### config.mk
export PLATFORM = ihp-sg13g2
export DESIGN_NAME = qual_sched
export DESIGN_NICKNAME = d
export VERILOG_FILES = /design/src/rtl/qual_pkg.sv /design/src/rtl/qual_sat_cnt.sv /design/src/rtl/qual_sched.sv
export SDC_FILE = /design/constraint.sdc
export NUM_CORES = 1
export LEC_CHECK = 0
export ABC_AREA = 0
export BUFFER_PORTS_ARGS = -buffer_cell sg13g2_buf_2
export CORE_MARGIN = 20
export CORE_UTILIZATION = 50
export CTS_BUF_LIST = sg13g2_buf_2 sg13g2_buf_4 sg13g2_buf_8
export DETAILED_ROUTE_END_ITERATION = 10
export PLACE_DENSITY = 0.76
export SLEW_MARGIN = 20
export SYNTH_ARGS = -nofsm -noshare
export SYNTH_HDL_FRONTEND = slang
export SYNTH_SLANG_ARGS = --single-unit
### constraint.sdc
create_clock -name clk -period 2.1 [get_ports clk]
set_clock_uncertainty 0.15 [all_clocks]
set_input_delay 0.105 -clock clk [delete_from_list [all_inputs] [get_ports clk]]
set_output_delay 0.105 -clock clk [all_outputs]
set_load 0.1 [all_outputs]
### src/rtl/qual_pkg.sv
// Shared types and constants for the qualified-word scheduler.
// The state codes are fixed so that they match older waveform decoders.
package qual_pkg;

   localparam int CNT_W = 16;

   typedef enum logic [2:0] {
      ST_COLLECT = 3'd0,
      ST_CLEAR   = 3'd1,
      ST_FEED    = 3'd2,
      ST_WAIT    = 3'd3,
      ST_EMIT    = 3'd4
   } qual_state_t;

endpackage

### src/rtl/qual_sat_cnt.sv
// Saturating up-counter; it holds at all-ones instead of wrapping.
module qual_sat_cnt
   import qual_pkg::*;
#(
   parameter int W = CNT_W
) (
   input  logic         clk,
   input  logic         rst_n,
   input  logic         inc,
   output logic [W-1:0] count
);

   localparam logic [W-1:0] MAX_VAL = {W{1'b1}};

   // count one event per cycle and stop at the maximum value
   always_ff @(posedge clk or negedge rst_n) begin
      if (!rst_n) begin
         count <= {W{1'b0}};
      end else if (inc && (count != MAX_VAL)) begin
         count <= count + W'(1'b1);
      end
   end

endmodule

### src/rtl/qual_sched.sv
// Collects one engine word of bytes, replays it into the statistics engine,
// and forwards the engine result only when every window flag qualifies it.
module qual_sched
   import qual_pkg::*;
#(
   parameter int WORD_SIZE = 256,
   parameter int TIMEOUT   = 64
) (
   input  logic                 clk,
   input  logic                 rst_n,
   input  logic [7:0]           s_data,
   input  logic                 s_valid,
   output logic                 s_ready,
   output logic                 sc_rst_n,
   output logic [7:0]           sc_data,
   input  logic                 sc_valid_data,
   input  logic                 sc_v1_valid,
   input  logic                 sc_vcs_valid,
   input  logic                 sc_l0_valid,
   input  logic                 sc_l1_valid,
   input  logic [WORD_SIZE-1:0] sc_word,
   output logic [WORD_SIZE-1:0] m_word,
   output logic                 m_valid,
   input  logic                 m_ready,
   output logic [CNT_W-1:0]     pass_cnt,
   output logic [CNT_W-1:0]     fail_cnt,
   output logic                 timeout_err,
   output logic                 busy
);

   localparam int NB    = WORD_SIZE / 8;
   localparam int IDX_W = (NB > 1) ? $clog2(NB) : 1;
   localparam int TMR_W = $clog2(TIMEOUT + 1);
   localparam logic [IDX_W-1:0] LAST_IDX  = IDX_W'(NB - 1);
   localparam logic [TMR_W-1:0] LAST_TICK = TMR_W'(TIMEOUT - 1);

   qual_state_t          state_r;
   qual_state_t          state_nxt_s;
   logic [IDX_W-1:0]     idx_r;
   logic [IDX_W-1:0]     idx_nxt_s;
   logic [TMR_W-1:0]     wait_cnt_r;
   logic [TMR_W-1:0]     wait_cnt_nxt_s;
   logic [WORD_SIZE-1:0] buf_r;
   logic                 s_hs_s;
   logic                 all_ok_s;
   logic                 pass_s;
   logic                 fail_s;
   logic                 timeout_s;

   // s_ready is only ever high in COLLECT, so it alone qualifies a byte transfer
   assign s_hs_s   = s_valid & s_ready;
   assign all_ok_s = sc_v1_valid & sc_vcs_valid & sc_l0_valid & sc_l1_valid;

   // next-state, byte index and wait-timer decisions
   always_comb begin
      state_nxt_s    = state_r;
      idx_nxt_s      = idx_r;
      wait_cnt_nxt_s = wait_cnt_r;
      pass_s         = 1'b0;
      fail_s         = 1'b0;
      timeout_s      = 1'b0;
      case (state_r)
         ST_COLLECT: begin
            if (s_hs_s) begin
               if (idx_r == LAST_IDX) begin
                  state_nxt_s = ST_CLEAR;
                  idx_nxt_s   = {IDX_W{1'b0}};
               end else begin
                  idx_nxt_s = idx_r + IDX_W'(1'b1);
               end
            end else begin
               idx_nxt_s = idx_r;
            end
         end
         ST_CLEAR: begin
            state_nxt_s = ST_FEED;
            idx_nxt_s   = {IDX_W{1'b0}};
         end
         ST_FEED: begin
            if (idx_r == LAST_IDX) begin
               state_nxt_s    = ST_WAIT;
               idx_nxt_s      = {IDX_W{1'b0}};
               wait_cnt_nxt_s = {TMR_W{1'b0}};
            end else begin
               idx_nxt_s = idx_r + IDX_W'(1'b1);
            end
         end
         ST_WAIT: begin
            // a result in the cycle that would bring the timer to TIMEOUT still wins
            if (sc_valid_data) begin
               if (all_ok_s) begin
                  pass_s      = 1'b1;
                  state_nxt_s = ST_EMIT;
               end else begin
                  fail_s      = 1'b1;
                  state_nxt_s = ST_COLLECT;
               end
            end else if (wait_cnt_r == LAST_TICK) begin
               timeout_s   = 1'b1;
               fail_s      = 1'b1;
               state_nxt_s = ST_COLLECT;
            end else begin
               wait_cnt_nxt_s = wait_cnt_r + TMR_W'(1'b1);
            end
         end
         ST_EMIT: begin
            if (m_valid && m_ready) begin
               state_nxt_s = ST_COLLECT;
            end else begin
               state_nxt_s = ST_EMIT;
            end
         end
         default: begin
            state_nxt_s = ST_COLLECT;
            idx_nxt_s   = {IDX_W{1'b0}};
         end
      endcase
   end

   // state, byte buffer and all registered outputs, decoded from the next state
   always_ff @(posedge clk or negedge rst_n) begin
      if (!rst_n) begin
         state_r     <= ST_COLLECT;
         idx_r       <= {IDX_W{1'b0}};
         wait_cnt_r  <= {TMR_W{1'b0}};
         buf_r       <= {WORD_SIZE{1'b0}};
         s_ready     <= 1'b0;
         sc_rst_n    <= 1'b0;
         sc_data     <= 8'h00;
         m_valid     <= 1'b0;
         m_word      <= {WORD_SIZE{1'b0}};
         timeout_err <= 1'b0;
         busy        <= 1'b0;
      end else begin
         state_r     <= state_nxt_s;
         idx_r       <= idx_nxt_s;
         wait_cnt_r  <= wait_cnt_nxt_s;
         if (s_hs_s) begin
            buf_r[{idx_r, 3'b000} +: 8] <= s_data;
         end
         s_ready     <= (state_nxt_s == ST_COLLECT);
         sc_rst_n    <= (state_nxt_s != ST_CLEAR);
         sc_data     <= (state_nxt_s == ST_FEED) ? buf_r[{idx_nxt_s, 3'b000} +: 8] : 8'h00;
         m_valid     <= (state_nxt_s == ST_EMIT);
         if (pass_s) begin
            m_word <= sc_word;
         end
         timeout_err <= timeout_s;
         busy        <= (state_nxt_s != ST_COLLECT);
      end
   end

   qual_sat_cnt #(.W(CNT_W)) u_pass_cnt (
      .clk   (clk),
      .rst_n (rst_n),
      .inc   (pass_s),
      .count (pass_cnt)
   );

   qual_sat_cnt #(.W(CNT_W)) u_fail_cnt (
      .clk   (clk),
      .rst_n (rst_n),
      .inc   (fail_s),
      .count (fail_cnt)
   );

endmodule

# After elaboration in Yosys (flattened, before gate mapping)
# Cells that the tools add are included.
# totals
latchBits,0
mem_count,0
output_inout_bits,301
romBits,0
ff_bits,572
wordCells,74
ram_bits,0
in_bits,273
# op_classes
n_reduce_logical,9
n_addsub,5
bitwise,4
mul,0
shift,3
eq_ne,14
div,0
magnitude_cmp,0
muxes,26
# ops
cell,count
$bwmux W256,1
$shift A8 B10 Y256 const A,1
$shiftx A256 B9 Y8,1
$shiftx A8 B10 Y256,1
$add A16 B1 Y16 const B,2
$ne A16 B16 Y1 const B,2
$mux W3,7
$mux W7,3
$pmux W3 S5,1
$pmux W5 S3,1
$pmux W7 S2,1
$mux W5,2
$neg A8 Y10,1
$eq A3 B2 Y1 const B,3
$mux W1,9
$mux W8,1
$add A7 B1 Y7 const B,1
$eq A7 B6 Y1 const B,1
$eq A3 B3 Y1 const B,2
$logic_not A3 Y1,2
$ne A2 B2 Y1 const B,3
$add A5 B1 Y5 const B,1
$eq A5 B5 Y1 const B,1
$and A1 B1 Y1,4
7 further kinds,9

# Longest topological paths before layout
# Gate-level depths: netlist (run 1).
# logic_depth
depth_word,8
depth_mapped,15
mapped_depth_nobuf,9

# Modules after synthesis
# A second synthesis (run 1) with hierarchy kept.
# unflattened
cells_unflattened,1928
hier_area_um2,45754.6
# by_module_without_submodules
mod,seq_area_each_um2,area_per_inst_um2,cells_each,n_inst
qual_sched,26405.0,43112.9,1792,1
qual_sat_cnt,783.8,1320.8,68,2

# Least setup slack after synthesis (run 1)
# No wires, ideal clock.
# synth_timing
kind,register to register
from,reg u_fail_cnt.count[2]
to,reg u_fail_cnt.count[9]
stages_incl_launch_ff,13
required_ns,1.811
path_buffers,4
setup_time_ns,0.139
slack_ns,0.023
arrival_ns,1.788
synth_period_minus_slack_ns,2.077
path_cell_list,dfrbpq_1 -> buf_4 -> nand3_1 -> nor4_2 -> and3_2 -> and2_1 -> buf_4 -> a21oi_2 -> buf_8 -> and2_1 -> buf_4 -> nand4_1 -> xnor2_1
# synth_between
elab_chain_len,2
word_cells_on_any_way,3
cone_classes,1 x add/sub; 1 x eq/ne; 1 x reduce/logical
# synth_lines
element,line,text
"start, declared",qual_sat_cnt.sv:10,output logic [W-1:0] count
"start signal, assigned",qual_sat_cnt.sv:18,count <= {W{1'b0}};
"start signal, assigned",qual_sat_cnt.sv:20,count <= count + W'(1'b1);
"parallel branches: the longest is 2 deep, another holds $add A16 B1 Y16",--,
# Several ways; the timed one is not identified.
# A chain may end at the register's enable or synchronous reset.

# Worst setup path in the final report (run 1)
# layout_timing
from,reg idx_r[1]
to,reg buf_r[109]
# layout_between
elab_chain_len,3
word_cells_on_any_way,4
cone_classes,1 x add/sub; 2 x shift; 1 x mux
# layout_lines
element,line,text
"start, declared",qual_sched.sv:39,logic [IDX_W-1:0] idx_r;
"start signal, assigned",qual_sched.sv:124,idx_r <= {IDX_W{1'b0}};
"start signal, assigned",qual_sched.sv:136,idx_r <= idx_nxt_s;
$neg A8 Y10 *,qual_sched.sv:139,"buf_r[{idx_r, 3'b000} +: 8] <= s_data;"
$shiftx A8 B10 Y256 or $shift A8 B10 Y256 (tied branches),qual_sched.sv:139,
$bwmux W256 *,qual_sched.sv:139,
"end signal, assigned",qual_sched.sv:126,buf_r <= {WORD_SIZE{1'b0}};
"end signal, assigned by index",qual_sched.sv:139,
"end, declared",qual_sched.sv:43,logic [WORD_SIZE-1:0] buf_r;
# Every way passes the cells marked *; elsewhere a longest branch is shown, timed or not.

==> results of run 1 <==
-- cell usage in the layout, fill, tap and decap left out, types with 20 or more instances in the layout --
cell type | Yosys | layout
sg13g2_and2_1 | 26 | 26
sg13g2_buf_1 | 56 | 226
sg13g2_buf_2 | 85 | 623
sg13g2_buf_8 | 22 | 111
sg13g2_dfrbpq_1 | 571 | 571
sg13g2_dlygate4sd3_1 | 0 | 268
sg13g2_mux2_1 | 402 | 402
sg13g2_mux4_1 | 31 | 31
sg13g2_nand2_1 | 296 | 296
sg13g2_nand2b_1 | 23 | 22
sg13g2_nand3_1 | 51 | 51
sg13g2_nand4_1 | 24 | 24
sg13g2_nor2_1 | 30 | 30
sg13g2_o21ai_1 | 210 | 210
sg13g2_xnor2_1 | 20 | 20
-- cells in the mapped netlist, types with 2 or more instances --
cell             number  share of area (%)
sg13g2_nand2_2        3              0.071
sg13g2_buf_8         22                1.1
sg13g2_mux2_1       402                 16
sg13g2_dfrbpq_1     571                 61
sg13g2_nor3_1        13               0.26
sg13g2_xnor2_1       20               0.63
sg13g2_nor3_2         2              0.071
sg13g2_nand4_1       24               0.57
sg13g2_inv_8          2              0.079
sg13g2_nand2b_1      23               0.45
sg13g2_nor2b_2        3              0.083
sg13g2_a21o_1         6               0.17
sg13g2_nand3b_1       3              0.083
sg13g2_nor4_1         4              0.095
sg13g2_nand3_1       51                1.0
sg13g2_nand2_1      296                4.7
sg13g2_mux4_1        31                2.6
sg13g2_a221oi_1       4               0.13
sg13g2_and4_1         2              0.063
sg13g2_inv_2          2              0.032
sg13g2_o21ai_1      210                4.2
sg13g2_xor2_1         8               0.25
sg13g2_a21oi_2        2              0.063
sg13g2_buf_2         85                1.7
sg13g2_buf_4         33                1.0
sg13g2_or2_1         13               0.26
sg13g2_inv_1         11               0.13
sg13g2_buf_1         56               0.89
sg13g2_buf_16         4               0.40
sg13g2_nor2_2         7               0.17
sg13g2_and2_1        26               0.51
sg13g2_and3_1         2              0.055
sg13g2_a21oi_1       17               0.34
sg13g2_a22oi_1        9               0.21
sg13g2_nor2b_1        8               0.16
sg13g2_nor2_1        30               0.47
-- power by group --
group	total [mW]	switching (mW)	internal, mW
clock	6.25	2.85	3.40
sequential	18.6	0.912	17.7
combinational	8.34	4.40	3.95
total	33.2	8.15	25.1
-- worst max-delay path, cell delays in order, from the launching register on --
cell and delay (ns):
sg13g2_dfrbpq_1 0.24, sg13g2_buf_2 0.14, sg13g2_nor2_2 0.14, sg13g2_nand2_2 0.10, sg13g2_xor2_1 0.16, sg13g2_nor2b_2 0.24, sg13g2_buf_8 0.14, sg13g2_nand4_1 0.12
sg13g2_buf_2 0.14, sg13g2_buf_1 0.15, sg13g2_o21ai_1 0.13
-- area by class of cell --
cell class / count / area (sq um) / share of cell area, %
multi-input cells: 1223 / 15400 / 26.6
repair buffers: 1145 / 12200 / 21.0
clock buffers: 97 / 2290 / 3.94
flip-flops and latches: 571 / 28000 / 48.2
clock inverters: 4 / 23.6 / 0.0406
inverters: 16 / 122 / 0.209
-- flip-flops by register name, summed over array words and instances, names as in the netlist --
signal,flops
wait_cnt_r,7
buf_r,256
idx_r,5
m_word,256
m_valid,1
sc_data,8
s_ready,1
u_pass_cnt.count,16
busy,1
timeout_err,1
u_fail_cnt.count,16
sc_rst_n,1
state_r,2
-- per-stage QoR --
| step | power, mW | hold slack, ns | utilization [%] | cell area (sq um) |
|---|---|---|---|---|
| 2_1_floorplan | 24.8 | 0.0137 | - | 45900 |
| 5_1_grt | 34.2 | 0.0554 | 64.3 | 58000 |
| 6_report | 33.2 | 0.0691 | 64.3 | 58000 |
| 3_3_place_gp | 26.3 | 0.123 | 56.8 | 51300 |
| 4_1_cts | 32.9 | 0.0232 | 64.2 | 57900 |
| 3_5_place_dp | 26.5 | 0.119 | 56.8 | 51300 |
-- per-layer routing --
metal / track usage (%) / wire length (um)
Metal2: 35.2 / 65200
Metal3: 20.4 / 53700
Metal4: 1.10 / 8260
Metal5: 0.0290 / 175
-- kinds of logic (layout without fill, tap and decap cells) --
family,Yosys count,count (layout),synth area share (%)
mux,433,433,18.5
compound gates,248,248,5.06
simple gates,514,514,9.19
xor+xnor,28,28,0.886
flops,571,571,61.0
buf+inv,216,1262,5.40
-- repair_timing --
| item | 4_1_cts | 5_1_grt |
|---|---|---|
| endpoints found under the hold margin | 334 | 0 |
| hold buffers | 268 | 0 |
| setup endpoints to repair | 0 | 9 |
| gates resized for setup | 0 | 9 |
| setup buffers | 0 | 4 |
-- how the worst max path moves through the flow --
stage | depth (start not counted) | end | slack (ns) | startpoint
finish | 10 | buf_r[109]$_DFFE_PN0P_ | 0.11 | idx_r[1]$_DFF_PN0_
global route | 11 | sc_data[6]$_DFF_PN0_ | 0.003 | state_r[1]$_DFF_PN0_
CTS | 10 | sc_data[6]$_DFF_PN0_ | 0.01 | idx_r[0]$_DFF_PN0_
detailed placement | 10 | sc_data[2]$_DFF_PN0_ | 0.03 | m_valid$_DFF_PN0_
global placement | 11 | sc_data[3]$_DFF_PN0_ | 0.08 | idx_r[1]$_DFF_PN0_
floorplan | 12 | u_fail_cnt.count[9]$_DFFE_PN0P_ | 0.02 | u_fail_cnt.count[2]$_DFFE_PN0P_
==> report_table.html, run 1 <==
<table>
<tr><th>Metric</th><th>Value</th></tr>
<tr><th colspan="2">Outcome</th></tr>
<tr><td>Status</td><td>finished with violations</td></tr>
<tr><td>Violated checks</td><td>max-fanout violations</td></tr>
<tr><th colspan="2">Detailed routing</th></tr>
<tr><td>DRC</td><td>0</td></tr>
<tr><td>Final antenna-violating net count</td><td>0</td></tr>
<tr><td>Detailed-routing iteration count for the pre-antenna-repair pass</td><td>4</td></tr>
<tr><td>DR vias</td><td>20800</td></tr>
<tr><td>Total wirelength of the detailed-routed design</td><td>127000 um</td></tr>
<tr><td>Number of DRC markers in iteration 0</td><td>1629</td></tr>
<tr><td>Mean number of vias per cell</td><td>6.79</td></tr>
<tr><td>Average wire per standard cell</td><td>41.7 um</td></tr>
<tr><th colspan="2">Floorplan</th></tr>
<tr><td>Total Die Area</td><td>0.118 sq mm</td></tr>
<tr><td>Die extent in y</td><td>343 um</td></tr>
<tr><td>Num rows</td><td>79</td></tr>
<tr><td>Starting density of the core</td><td>50.8%</td></tr>
<tr><td>Top-level port count</td><td>574</td></tr>
<tr><td>Well-tap cell count</td><td>0</td></tr>
<tr><td>Core area</td><td>0.0903 sq mm</td></tr>
<tr><td>Die Width</td><td>343 um</td></tr>
<tr><th colspan="2">GRT</th></tr>
<tr><td>Initial antenna violation count</td><td>0</td></tr>
<tr><td>Remaining global-route overflow</td><td>0</td></tr>
<tr><td>First-pass GRT wire length</td><td>181000 um</td></tr>
<tr><td>Number of global-route vias before repair</td><td>20900</td></tr>
<tr><td>Aggregate global-route resource usage</td><td>13.8%</td></tr>
<tr><td>Maximum number of pins on one net before global-route repair</td><td>17</td></tr>
<tr><th colspan="2">Synthesis</th></tr>
<tr><td>Total of warnings raised by yosys</td><td>1</td></tr>
<tr><td>Combined area of all synthesized cells</td><td>0.0459 sq mm</td></tr>
<tr><td>Gate count of the mapped netlist</td><td>2010</td></tr>
<tr><td>Distinct cell type count after synthesis</td><td>41</td></tr>
<tr><td>Average cell area after synthesis</td><td>22.8 sq um</td></tr>
<tr><td>Sequential element share of the synthesized area</td><td>61.0%</td></tr>
<tr><td>Post-synthesis register bit count</td><td>571</td></tr>
<tr><td>Dominant synthesized flop cell</td><td>sg13g2_dfrbpq_1</td></tr>
<tr><td>Synth Net Count</td><td>2283</td></tr>
<tr><th colspan="2">Timing</th></tr>
<tr><td>Final setup slack of the worst path</td><td>0.107 ns</td></tr>
<tr><td>RSZ-0062 raised after global routing</td><td>false</td></tr>
<tr><td>Achievable frequency</td><td>502 MHz</td></tr>
<tr><td>Final setup fails</td><td>0</td></tr>
<tr><td>Count of final max-slew check failures</td><td>0</td></tr>
<tr><td>Worst rel slew slack</td><td>83.1%</td></tr>
<tr><td>Pins over their fanout limit</td><td>1</td></tr>
<tr><td>Final number of hold-violating endpoints</td><td>0</td></tr>
<tr><td>Setup tns final</td><td>0 ns</td></tr>
<tr><td>Final Critical Period</td><td>1.99 ns</td></tr>
<tr><td>Worst-Margin Slew</td><td>0.423 ns</td></tr>
<tr><td>Final cycle utilization of the critical path</td><td>94.9%</td></tr>
<tr><th colspan="2">Worst setup path</th></tr>
<tr><td>Crit. End Element</td><td>flip-flop</td></tr>
<tr><td>WP data required</td><td>2.19 ns</td></tr>
<tr><td>Setup slack of the most critical reg-to-reg path</td><td>0.11 ns</td></tr>
<tr><td>Signal arrival time at the worst endpoint</td><td>2.08 ns</td></tr>
<tr><td>Worst r2r src</td><td>idx_r[1]$_DFF_PN0_</td></tr>
<tr><td>R2r endpoint</td><td>buf_r[109]$_DFFE_PN0P_</td></tr>
<tr><td>Worst reg2reg path depth</td><td>10</td></tr>
<tr><td>Crit path max fanout</td><td>8</td></tr>
<tr><td>Critical Setup Path Class</td><td>reg -&gt; reg</td></tr>
<tr><td>Kind of launch point of the worst setup path</td><td>flip-flop</td></tr>
<tr><th colspan="2">Placement</th></tr>
<tr><td>DP Worst Slack</td><td>0.0269 ns</td></tr>
<tr><td>GP Congestion</td><td>0.621</td></tr>
<tr><td>Count of input and output buffers</td><td>573</td></tr>
<tr><td>Number of cells after detailed placement</td><td>2683</td></tr>
<tr><td>HPWL after DPL</td><td>90100 um</td></tr>
<tr><th colspan="2">Hold path</th></tr>
<tr><td>Worst hold path class</td><td>in -&gt; reg</td></tr>
<tr><td>Min-Delay Startpoint</td><td>sc_l0_valid</td></tr>
<tr><td>Endpoint with the worst hold slack</td><td>u_pass_cnt.count[0]$_DFFE_PN0P_</td></tr>
<tr><td>WHS Path Cells</td><td>6</td></tr>
<tr><th colspan="2">CTS</th></tr>
<tr><td>Clock latency on the worst-skew pair</td><td>0.39 ns</td></tr>
<tr><td>Maximum level of the CTS H-tree</td><td>4</td></tr>
<tr><td># clock sinks</td><td>571</td></tr>
<tr><td>Root buffer cell</td><td>sg13g2_buf_8</td></tr>
<tr><td>Clock-pin slew on the worst setup and hold paths</td><td>0.03 ns</td></tr>
<tr><td>Maximum buffer depth of the clock tree</td><td>3</td></tr>
<tr><td>Total CTS buffers</td><td>89</td></tr>
<tr><td>TritonCTS clock tree</td><td>done</td></tr>
<tr><th colspan="2">Power</th></tr>
<tr><td>Leakage power figure</td><td>2550 nW</td></tr>
<tr><td>Pwr Density</td><td>572 mW/mm^2</td></tr>
<tr><td>Worst voltage drop across the vdd grid</td><td>14.8 mV</td></tr>
<tr><th colspan="2">Finish</th></tr>
<tr><td>Number of diodes</td><td>0</td></tr>
<tr><td>Net count of the finished layout</td><td>3319</td></tr>
<tr><td>Filler Cell Count</td><td>3865</td></tr>
<tr><td>Final cell count without fillers</td><td>3056</td></tr>
<tr><td>Ratio of cells with drive above 1 in the final layout</td><td>25.4%</td></tr>
<tr><td>Area growth syn-to-layout</td><td>26.5%</td></tr>
<tr><th colspan="2">Job</th></tr>
<tr><td>Number of max-cap violations</td><td>0</td></tr>
</table>
(Power assumes the default switching activity.)
==> run 2, diff against run 1 <==
CTS_BUF_LIST = sg13g2_buf_4   (was sg13g2_buf_2 sg13g2_buf_4 sg13g2_buf_8)
==> report_table.html, run 2 (synthesis gave the netlist of run 1 again) <==
<table>
<tr><th>Metric</th><th>Value</th></tr>
<tr><th colspan="2">Detailed routing</th></tr>
<tr><td>DR vias</td><td>23400 (was 20800)</td></tr>
<tr><td>Number of DRC markers in iteration 0</td><td>2150 (was 1629)</td></tr>
<tr><td>Average wire per standard cell</td><td>43.9 um (was 41.7 um)</td></tr>
<tr><td>DRC</td><td>0 (unchanged)</td></tr>
<tr><td>Mean number of vias per cell</td><td>6.90 (was 6.79)</td></tr>
<tr><td>Detailed-routing iteration count for the pre-antenna-repair pass</td><td>5 (was 4)</td></tr>
<tr><td>Final antenna-violating net count</td><td>0 (unchanged)</td></tr>
<tr><td>Total wirelength of the detailed-routed design</td><td>149000 um (was 127000 um)</td></tr>
<tr><th colspan="2">Worst setup path</th></tr>
<tr><td>Worst path bufs/invs</td><td>4 (unchanged)</td></tr>
<tr><td>Crit. End Element</td><td>flip-flop (unchanged)</td></tr>
<tr><td>Signal arrival time at the worst endpoint</td><td>2.21 ns (was 2.08 ns)</td></tr>
<tr><td>Crit path max fanout</td><td>8 (unchanged)</td></tr>
<tr><td>Slowest cell on the critical path</td><td>sg13g2_dfrbpq_1 (unchanged)</td></tr>
<tr><td>Critical Setup Path Class</td><td>reg -&gt; reg (unchanged)</td></tr>
<tr><td>Critical Path Max Stage Delay</td><td>0.24 ns (about the same)</td></tr>
<tr><td>Kind of cell adding the most delay to the critical path</td><td>simple AND/OR/NAND/NOR gates (unchanged)</td></tr>
<tr><td>WP data required</td><td>2.31 ns (was 2.19 ns)</td></tr>
<tr><td>Critical Path Most Common Cell</td><td>sg13g2_buf_2 (unchanged)</td></tr>
<tr><td>Cell-by-cell trace of the critical path</td><td>buf_2 &gt; nor2_2 &gt; nand2_2 &gt; xor2_1 &gt; nor2b_2 &gt; buf_8 &gt; nand4_1 &gt; buf_2 &gt; buf_1 &gt; o21ai_1 (unchanged)</td></tr>
<tr><td>Kind of launch point of the worst setup path</td><td>flip-flop (unchanged)</td></tr>
<tr><th colspan="2">Placement</th></tr>
<tr><td>HPWL after DPL</td><td>90100 um (unchanged)</td></tr>
<tr><td>GP Congestion</td><td>0.621 (unchanged)</td></tr>
<tr><td>Placed inst area</td><td>0.0513 sq mm (unchanged)</td></tr>
<tr><td>DP Worst Slack</td><td>0.0269 ns (unchanged)</td></tr>
<tr><td>Count of input and output buffers</td><td>573 (unchanged)</td></tr>
<tr><th colspan="2">Finish</th></tr>
<tr><td>Filler Cell Count</td><td>3584 (was 3865)</td></tr>
<tr><td>Number of diodes</td><td>0 (unchanged)</td></tr>
<tr><td>Leading cell type in the layout, fill and taps excluded</td><td>sg13g2_buf_2 (unchanged)</td></tr>
<tr><td>Cell area after layout</td><td>0.0621 sq mm (was 0.0580 sq mm)</td></tr>
<tr><td>Top Registers</td><td>buf_r x256, m_word x256 (unchanged)</td></tr>
<tr><td>Ratio of cells with drive above 1 in the final layout</td><td>24.0% (was 25.4%)</td></tr>
<tr><td>Area growth syn-to-layout</td><td>35.3% (was 26.5%)</td></tr>
<tr><td>Commonest non-fill, non-tap cells in the layout</td><td>626 x sg13g2_buf_2, 570 x sg13g2_dfrbpq_1, 530 x sg13g2_dlygate4sd3_1 (was 623 x sg13g2_buf_2, 571 x sg13g2_dfrbpq_1, 402 x sg13g2_mux2_1)</td></tr>
<tr><td>Net count of the finished layout</td><td>3613 (was 3319)</td></tr>
<tr><th colspan="2">Timing</th></tr>
<tr><td>Count of final max-slew check failures</td><td>0 (unchanged)</td></tr>
<tr><td>Final number of hold-violating endpoints</td><td>0 (unchanged)</td></tr>
<tr><td>Achievable frequency</td><td>500 MHz (was 502 MHz)</td></tr>
<tr><td>RSZ-0062 raised after global routing</td><td>true (was false)</td></tr>
<tr><td>Setup tns final</td><td>0 ns (unchanged)</td></tr>
<tr><td>Worst-Margin Slew</td><td>0.413 ns (was 0.423 ns)</td></tr>
<tr><td>Final Critical Period</td><td>2.00 ns (was 1.99 ns)</td></tr>
<tr><td>Pins over their fanout limit</td><td>1 (unchanged)</td></tr>
<tr><td>Final setup fails</td><td>0 (unchanged)</td></tr>
<tr><td>Final cycle utilization of the critical path</td><td>95.2% (was 94.9%)</td></tr>
<tr><td>Worst rel slew slack</td><td>83.5% (was 83.1%)</td></tr>
<tr><td>Final setup slack of the worst path</td><td>0.100 ns (was 0.107 ns)</td></tr>
<tr><th colspan="2">Floorplan</th></tr>
<tr><td>Top-level port count</td><td>574 (unchanged)</td></tr>
<tr><td>Die extent in y</td><td>343 um (unchanged)</td></tr>
<tr><td>Well-tap cell count</td><td>0 (unchanged)</td></tr>
<tr><td>Num rows</td><td>79 (unchanged)</td></tr>
<tr><td>Die Width</td><td>343 um (unchanged)</td></tr>
<tr><td>Total Die Area</td><td>0.118 sq mm (unchanged)</td></tr>
<tr><td>Core area</td><td>0.0903 sq mm (unchanged)</td></tr>
<tr><td>Starting density of the core</td><td>50.8% (unchanged)</td></tr>
<tr><th colspan="2">GRT</th></tr>
<tr><td>Initial antenna violation count</td><td>1 (was 0)</td></tr>
<tr><td>First-pass GRT wire length</td><td>206000 um (was 181000 um)</td></tr>
<tr><td>Number of global-route vias before repair</td><td>22800 (was 20900)</td></tr>
<tr><td>Aggregate global-route resource usage</td><td>15.9% (was 13.8%)</td></tr>
<tr><td>Maximum number of pins on one net before global-route repair</td><td>17 (unchanged)</td></tr>
<tr><td>Remaining global-route overflow</td><td>0 (unchanged)</td></tr>
<tr><th colspan="2">Outcome</th></tr>
<tr><td>Status</td><td>finished with violations (unchanged)</td></tr>
<tr><td>Violated checks</td><td>max-fanout violations (unchanged)</td></tr>
<tr><th colspan="2">CTS</th></tr>
<tr><td># clock sinks</td><td>571 (unchanged)</td></tr>
<tr><td>Maximum buffer depth of the clock tree</td><td>3 (unchanged)</td></tr>
<tr><td>Clock-pin slew on the worst setup and hold paths</td><td>0.05 ns (was 0.03 ns)</td></tr>
<tr><td>Maximum level of the CTS H-tree</td><td>4 (unchanged)</td></tr>
<tr><td>Clock latency on the worst-skew pair</td><td>0.53 ns (was 0.39 ns)</td></tr>
<tr><td>TritonCTS clock tree</td><td>done (unchanged)</td></tr>
<tr><td>Total CTS buffers</td><td>113 (was 89)</td></tr>
<tr><td>Root buffer cell</td><td>sg13g2_buf_4 (was sg13g2_buf_8)</td></tr>
<tr><th colspan="2">Power</th></tr>
<tr><td>Pwr Density</td><td>521 mW/mm^2 (was 572 mW/mm^2)</td></tr>
<tr><td>Leakage power figure</td><td>2370 nW (was 2550 nW)</td></tr>
<tr><td>Worst voltage drop across the vdd grid</td><td>16.3 mV (was 14.8 mV)</td></tr>
<tr><td>Power Total</td><td>32.3 mW (was 33.2 mW)</td></tr>
<tr><th colspan="2">Hold path</th></tr>
<tr><td>Worst hold path class</td><td>in -&gt; reg (unchanged)</td></tr>
<tr><th colspan="2">Job</th></tr>
<tr><td>Number of max-cap violations</td><td>0 (unchanged)</td></tr>
</table>
==> run 2: timing repair <==
action | 4_1_cts | 5_1_grt
resized for setup | 0 | 15
hold endpoints to repair | 494 | 2
hold buffers | 528 | 2
setup buffers | 0 | 12
setup endpoints to repair | 0 | 12
==> run 2: final timing paths <==
path	start	to	slack, ns	cells after the start
worst max register to register	idx_r[1]$_DFF_PN0_	buf_r[108]$_DFFE_PN0P_	0.10	10
worst min-delay path	s_data[3]	buf_r[131]$_DFFE_PN0P_	0.09	3
worst max-delay path	idx_r[1]$_DFF_PN0_	buf_r[108]$_DFFE_PN0P_	0.10	10
min in group asynchronous	rst_n	buf_r[59]$_DFFE_PN0P_	0.18	2
max in group asynchronous	rst_n	m_word[253]$_DFFE_PN0P_	0.83	6
worst min register to register	wait_cnt_r[6]$_DFFE_PN0P_	wait_cnt_r[6]$_DFFE_PN0P_	0.13	2
==> run 2: where the power goes <==
group	total (mW)	internal [mW]	switching [mW]
clock	5.02	2.09	2.93
combinational	8.74	4.23	4.51
sequential	18.6	17.6	0.929
==> run 2: per-layer routing <==
| metal | vias to the layer above | share of wire (%) | track usage (%) | wire length, um |
|---|---|---|---|---|
| Metal1 | 10100 | - | - | - |
| Metal2 | 11700 | 50 | 41.2 | 74900 |
| Metal3 | 1566 | 38 | 21.5 | 57300 |
| Metal4 | 29 | 11 | 3.22 | 16600 |
| Metal5 | - | 0.096 | 0 | 143 |
==> run 2: metrics by stage <==
step	utilization, %	instances	hold WS (ns)
6_report	68.7	3397	0.0876
3_5_place_dp	56.8	2683	0.119
2_1_floorplan	-	2010	0.0137
4_1_cts	68.5	3383	0.00331
3_3_place_gp	56.8	2683	0.123
5_1_grt	68.7	3397	0.0153
==> run 2: worst min-delay path, delay by kind of cell <==
family / cells / cell delay, ns
buffers and inverters: 2 / 0.48
muxes: 1 / 0.12
==> run 2: layout make-up <==
class | count | area, sq um | share of cell area [%]
flip-flops and latches | 571 | 28000 | 45.1
repair buffers | 1415 | 16500 | 26.7
multi-input cells | 1223 | 15400 | 24.8
clock buffers | 113 | 1640 | 2.64
clock inverters | 59 | 370 | 0.596
inverters | 16 | 122 | 0.196
==> run 3, diff against run 2 <==
ABC_CLOCK_PERIOD_IN_PS = 2100   (was default)
CORE_MARGIN = 35   (was 20)
CORE_UTILIZATION = 56   (was 50)
PLACE_DENSITY = 0.84   (was 0.76)
==> report_table.html, run 3 (synthesis gave the netlist of run 1 again) <==
<table>
<tr><th>Metric</th><th>Value</th></tr>
<tr><th colspan="2">Power</th></tr>
<tr><td>Pwr Density</td><td>536 mW/mm^2 (was 521 mW/mm^2)</td></tr>
<tr><td>Internal</td><td>23.9 mW (was 24.0 mW)</td></tr>
<tr><td>Switching pwr</td><td>8.75 mW (was 8.37 mW)</td></tr>
<tr><td>Part of the total power dissipated in sequential elements</td><td>57.1% (was 57.4%)</td></tr>
<tr><td>Worst voltage drop across the vdd grid</td><td>21.9 mV (was 16.3 mV)</td></tr>
<tr><td>Clock network power share</td><td>16.0% (was 15.5%)</td></tr>
<tr><td>Switching power as a share of total power</td><td>26.8% (was 25.9%)</td></tr>
<tr><td>Fraction of power consumed by combinational cells</td><td>26.9% (was 27.0%)</td></tr>
<tr><td>Power Total</td><td>32.7 mW (was 32.3 mW)</td></tr>
<tr><td>Leakage power figure</td><td>1800 nW (was 2370 nW)</td></tr>
<tr><th colspan="2">Timing</th></tr>
<tr><td>WHS</td><td>0.0559 ns (was 0.0876 ns)</td></tr>
<tr><td>Final cycle utilization of the critical path</td><td>97.6% (was 95.2%)</td></tr>
<tr><td>Worst rel slew slack</td><td>81.5% (was 83.5%)</td></tr>
<tr><td>Final Critical Period</td><td>2.05 ns (was 2.00 ns)</td></tr>
<tr><td>Final setup slack of the worst path</td><td>0.0497 ns (was 0.100 ns)</td></tr>
<tr><td>Pins over their fanout limit</td><td>1 (unchanged)</td></tr>
<tr><td>Count of final max-slew check failures</td><td>0 (unchanged)</td></tr>
<tr><td>Worst-Margin Slew</td><td>0.465 ns (was 0.413 ns)</td></tr>
<tr><td>Final setup fails</td><td>0 (unchanged)</td></tr>
<tr><td>Final number of hold-violating endpoints</td><td>0 (unchanged)</td></tr>
<tr><td>Achievable frequency</td><td>488 MHz (was 500 MHz)</td></tr>
<tr><th colspan="2">Placement</th></tr>
<tr><td>Number of cells after detailed placement</td><td>2684 (was 2683)</td></tr>
<tr><td>HPWL after DPL</td><td>95700 um (was 90100 um)</td></tr>
<tr><td>Count of input and output buffers</td><td>573 (unchanged)</td></tr>
<tr><td>DP Worst Slack</td><td>0.0124 ns (was 0.0269 ns)</td></tr>
<tr><td>GP Congestion</td><td>0.659 (was 0.621)</td></tr>
<tr><th colspan="2">Outcome</th></tr>
<tr><td>Violated checks</td><td>max-fanout violations (unchanged)</td></tr>
<tr><td>Status</td><td>finished with violations (unchanged)</td></tr>
<tr><th colspan="2">Floorplan</th></tr>
<tr><td>Die extent in y</td><td>356 um (was 343 um)</td></tr>
<tr><td>Well-tap cell count</td><td>0 (unchanged)</td></tr>
<tr><td>Top-level port count</td><td>574 (unchanged)</td></tr>
<tr><td>Core area</td><td>0.0800 sq mm (was 0.0903 sq mm)</td></tr>
<tr><td>Starting density of the core</td><td>57.3% (was 50.8%)</td></tr>
<tr><td>Num rows</td><td>74 (was 79)</td></tr>
<tr><td>Total Die Area</td><td>0.127 sq mm (was 0.118 sq mm)</td></tr>
<tr><td>Die Width</td><td>356 um (was 343 um)</td></tr>
<tr><th colspan="2">Detailed routing</th></tr>
<tr><td>Final antenna-violating net count</td><td>0 (unchanged)</td></tr>
<tr><td>Detailed-routing iteration count for the pre-antenna-repair pass</td><td>5 (unchanged)</td></tr>
<tr><td>Average wire per standard cell</td><td>50.1 um (was 43.9 um)</td></tr>
<tr><td>Mean number of vias per cell</td><td>7.30 (was 6.90)</td></tr>
<tr><td>DR vias</td><td>24400 (was 23400)</td></tr>
<tr><td>Number of DRC markers in iteration 0</td><td>2735 (was 2150)</td></tr>
<tr><td>Total wirelength of the detailed-routed design</td><td>167000 um (was 149000 um)</td></tr>
<tr><td>DRC</td><td>0 (unchanged)</td></tr>
<tr><th colspan="2">Worst setup path</th></tr>
<tr><td>Setup slack of the most critical reg-to-reg path</td><td>0.05 ns (was 0.10 ns)</td></tr>
<tr><td>Signal arrival time at the worst endpoint</td><td>2.26 ns (was 2.21 ns)</td></tr>
<tr><td>Critical Setup Path Class</td><td>reg -&gt; reg (unchanged)</td></tr>
<tr><td>Worst reg2reg path depth</td><td>10 (unchanged)</td></tr>
<tr><td>R2r endpoint</td><td>sc_data[2]$_DFF_PN0_ (was buf_r[108]$_DFFE_PN0P_)</td></tr>
<tr><td>Worst setup path startpoint</td><td>m_valid$_DFF_PN0_ (was idx_r[1]$_DFF_PN0_)</td></tr>
<tr><td>Worst r2r src</td><td>m_valid$_DFF_PN0_ (was idx_r[1]$_DFF_PN0_)</td></tr>
<tr><td>Crit. End Element</td><td>flip-flop (unchanged)</td></tr>
<tr><td>Kind of launch point of the worst setup path</td><td>flip-flop (unchanged)</td></tr>
<tr><td>Crit path max fanout</td><td>8 (unchanged)</td></tr>
<tr><td>WP data required</td><td>2.31 ns (about the same)</td></tr>
<tr><td>Critical path destination</td><td>sc_data[2]$_DFF_PN0_ (was buf_r[108]$_DFFE_PN0P_)</td></tr>
<tr><th colspan="2">GRT</th></tr>
<tr><td>Number of global-route vias before repair</td><td>22300 (was 22800)</td></tr>
<tr><td>First-pass GRT wire length</td><td>208000 um (was 206000 um)</td></tr>
<tr><td>Remaining global-route overflow</td><td>0 (unchanged)</td></tr>
<tr><td>Aggregate global-route resource usage</td><td>14.9% (was 15.9%)</td></tr>
<tr><td>Initial antenna violation count</td><td>3 (was 1)</td></tr>
<tr><td>Maximum number of pins on one net before global-route repair</td><td>17 (unchanged)</td></tr>
<tr><th colspan="2">CTS</th></tr>
<tr><td>Clock-pin slew on the worst setup and hold paths</td><td>0.06 ns (was 0.05 ns)</td></tr>
<tr><td># clock sinks</td><td>571 (unchanged)</td></tr>
<tr><td>Maximum buffer depth of the clock tree</td><td>3 (unchanged)</td></tr>
<tr><td>Total CTS buffers</td><td>112 (was 113)</td></tr>
<tr><td>Root buffer cell</td><td>sg13g2_buf_4 (unchanged)</td></tr>
<tr><td>Clock latency on the worst-skew pair</td><td>0.52 ns (was 0.53 ns)</td></tr>
<tr><td>TritonCTS clock tree</td><td>done (unchanged)</td></tr>
<tr><td>Maximum level of the CTS H-tree</td><td>4 (unchanged)</td></tr>
<tr><th colspan="2">Finish</th></tr>
<tr><td>Net count of the finished layout</td><td>3539 (was 3613)</td></tr>
<tr><td>Commonest non-fill, non-tap cells in the layout</td><td>626 x sg13g2_buf_2, 570 x sg13g2_dfrbpq_1, 462 x sg13g2_dlygate4sd3_1 (was 626 x sg13g2_buf_2, 570 x sg13g2_dfrbpq_1, 530 x sg13g2_dlygate4sd3_1)</td></tr>
<tr><td>Final core occ</td><td>76.2% (was 68.7%)</td></tr>
<tr><td>Area growth syn-to-layout</td><td>32.9% (was 35.3%)</td></tr>
<tr><td>Leading cell type in the layout, fill and taps excluded</td><td>sg13g2_buf_2 (unchanged)</td></tr>
<tr><td>Top Registers</td><td>buf_r x256, m_word x256 (unchanged)</td></tr>
<tr><td>Ratio of cells with drive above 1 in the final layout</td><td>24.4% (was 24.0%)</td></tr>
<tr><td>Final cell count without fillers</td><td>3336 (was 3397)</td></tr>
<tr><th colspan="2">Job</th></tr>
<tr><td>Number of max-cap violations</td><td>0 (unchanged)</td></tr>
<tr><th colspan="2">Hold path</th></tr>
<tr><td>WHS Path Cells</td><td>3 (unchanged)</td></tr>
<tr><td>Worst hold path class</td><td>in -&gt; reg (unchanged)</td></tr>
</table>
[run 3: per-layer routing]
| layer | GRT usage [%] | wire, um |
|---|---|---|
| Metal2 | 38.2 | 80900 |
| Metal3 | 20.5 | 61900 |
| Metal4 | 3.12 | 24000 |
| Metal5 | 0.0268 | 292 |
[run 3: metrics by stage]
stage / area (sq um) / TNS, ns
after floorplan: 45900 / 0
after global placement: 51200 / 0
after detailed placement: 51200 / 0
after CTS: 59200 / 0
after global routing: 60900 / -0.00631
final: 60900 / 0
[run 3: power by group through the flow]
stage | registers [mW] | clock network [mW] | logic (mW)
final | 18.7 | 5.22 | 8.80
after CTS | 18.6 | 4.70 | 8.26
after floorplan | 19.2 | 0 | 5.56
after global routing | 18.7 | 5.47 | 9.23
after global placement | 18.7 | 0 | 7.51
after detailed placement | 18.7 | 0 | 7.80
[run 3: cell type report]
cell class / count / area [sq um]
Fill cell: 2719 / 19100
Timing Repair Buffer: 1342 / 15300
Clock buffer: 113 / 1640
Antenna cell: 1 / 5.44
Clock inverter: 70 / 430
Inverter: 16 / 122
Sequential cell: 571 / 28000
Multi-Input combinational cell: 1223 / 15400
[run 3: worst min path at each step]
stage | startpoint | end | slack (ns)
global placement | wait_cnt_r[6]$_DFFE_PN0P_ | wait_cnt_r[6]$_DFFE_PN0P_ | 0.11
global route | sc_word[47] | m_word[47]$_DFFE_PN0P_ | -0.02
detailed placement | wait_cnt_r[6]$_DFFE_PN0P_ | wait_cnt_r[6]$_DFFE_PN0P_ | 0.12
floorplan | sc_valid_data | timeout_err$_DFF_PN0_ | 0.01
finish | sc_word[102] | m_word[102]$_DFFE_PN0P_ | 0.06
CTS | sc_word[128] | m_word[128]$_DFFE_PN0P_ | 0.0004
[run 3: what timing repair did]
item	4_1_cts	5_1_grt
endpoints found under the hold margin	438	101
hold buffers	361	101
setup buffers	0	6
gates resized for setup	0	15
endpoints found under the setup margin	0	43
[run 3: worst max-delay path, cell delays in order, from the launching register on]
cell,delay (ns)
sg13g2_dfrbpq_1,0.25
sg13g2_buf_1,0.15
sg13g2_nor2_2,0.09
sg13g2_o21ai_1,0.07
sg13g2_and3_2,0.27
sg13g2_buf_2,0.19
sg13g2_buf_8,0.12
sg13g2_mux2_1,0.17
sg13g2_mux4_1,0.22
sg13g2_a22oi_1,0.13
sg13g2_nand3_1,0.08
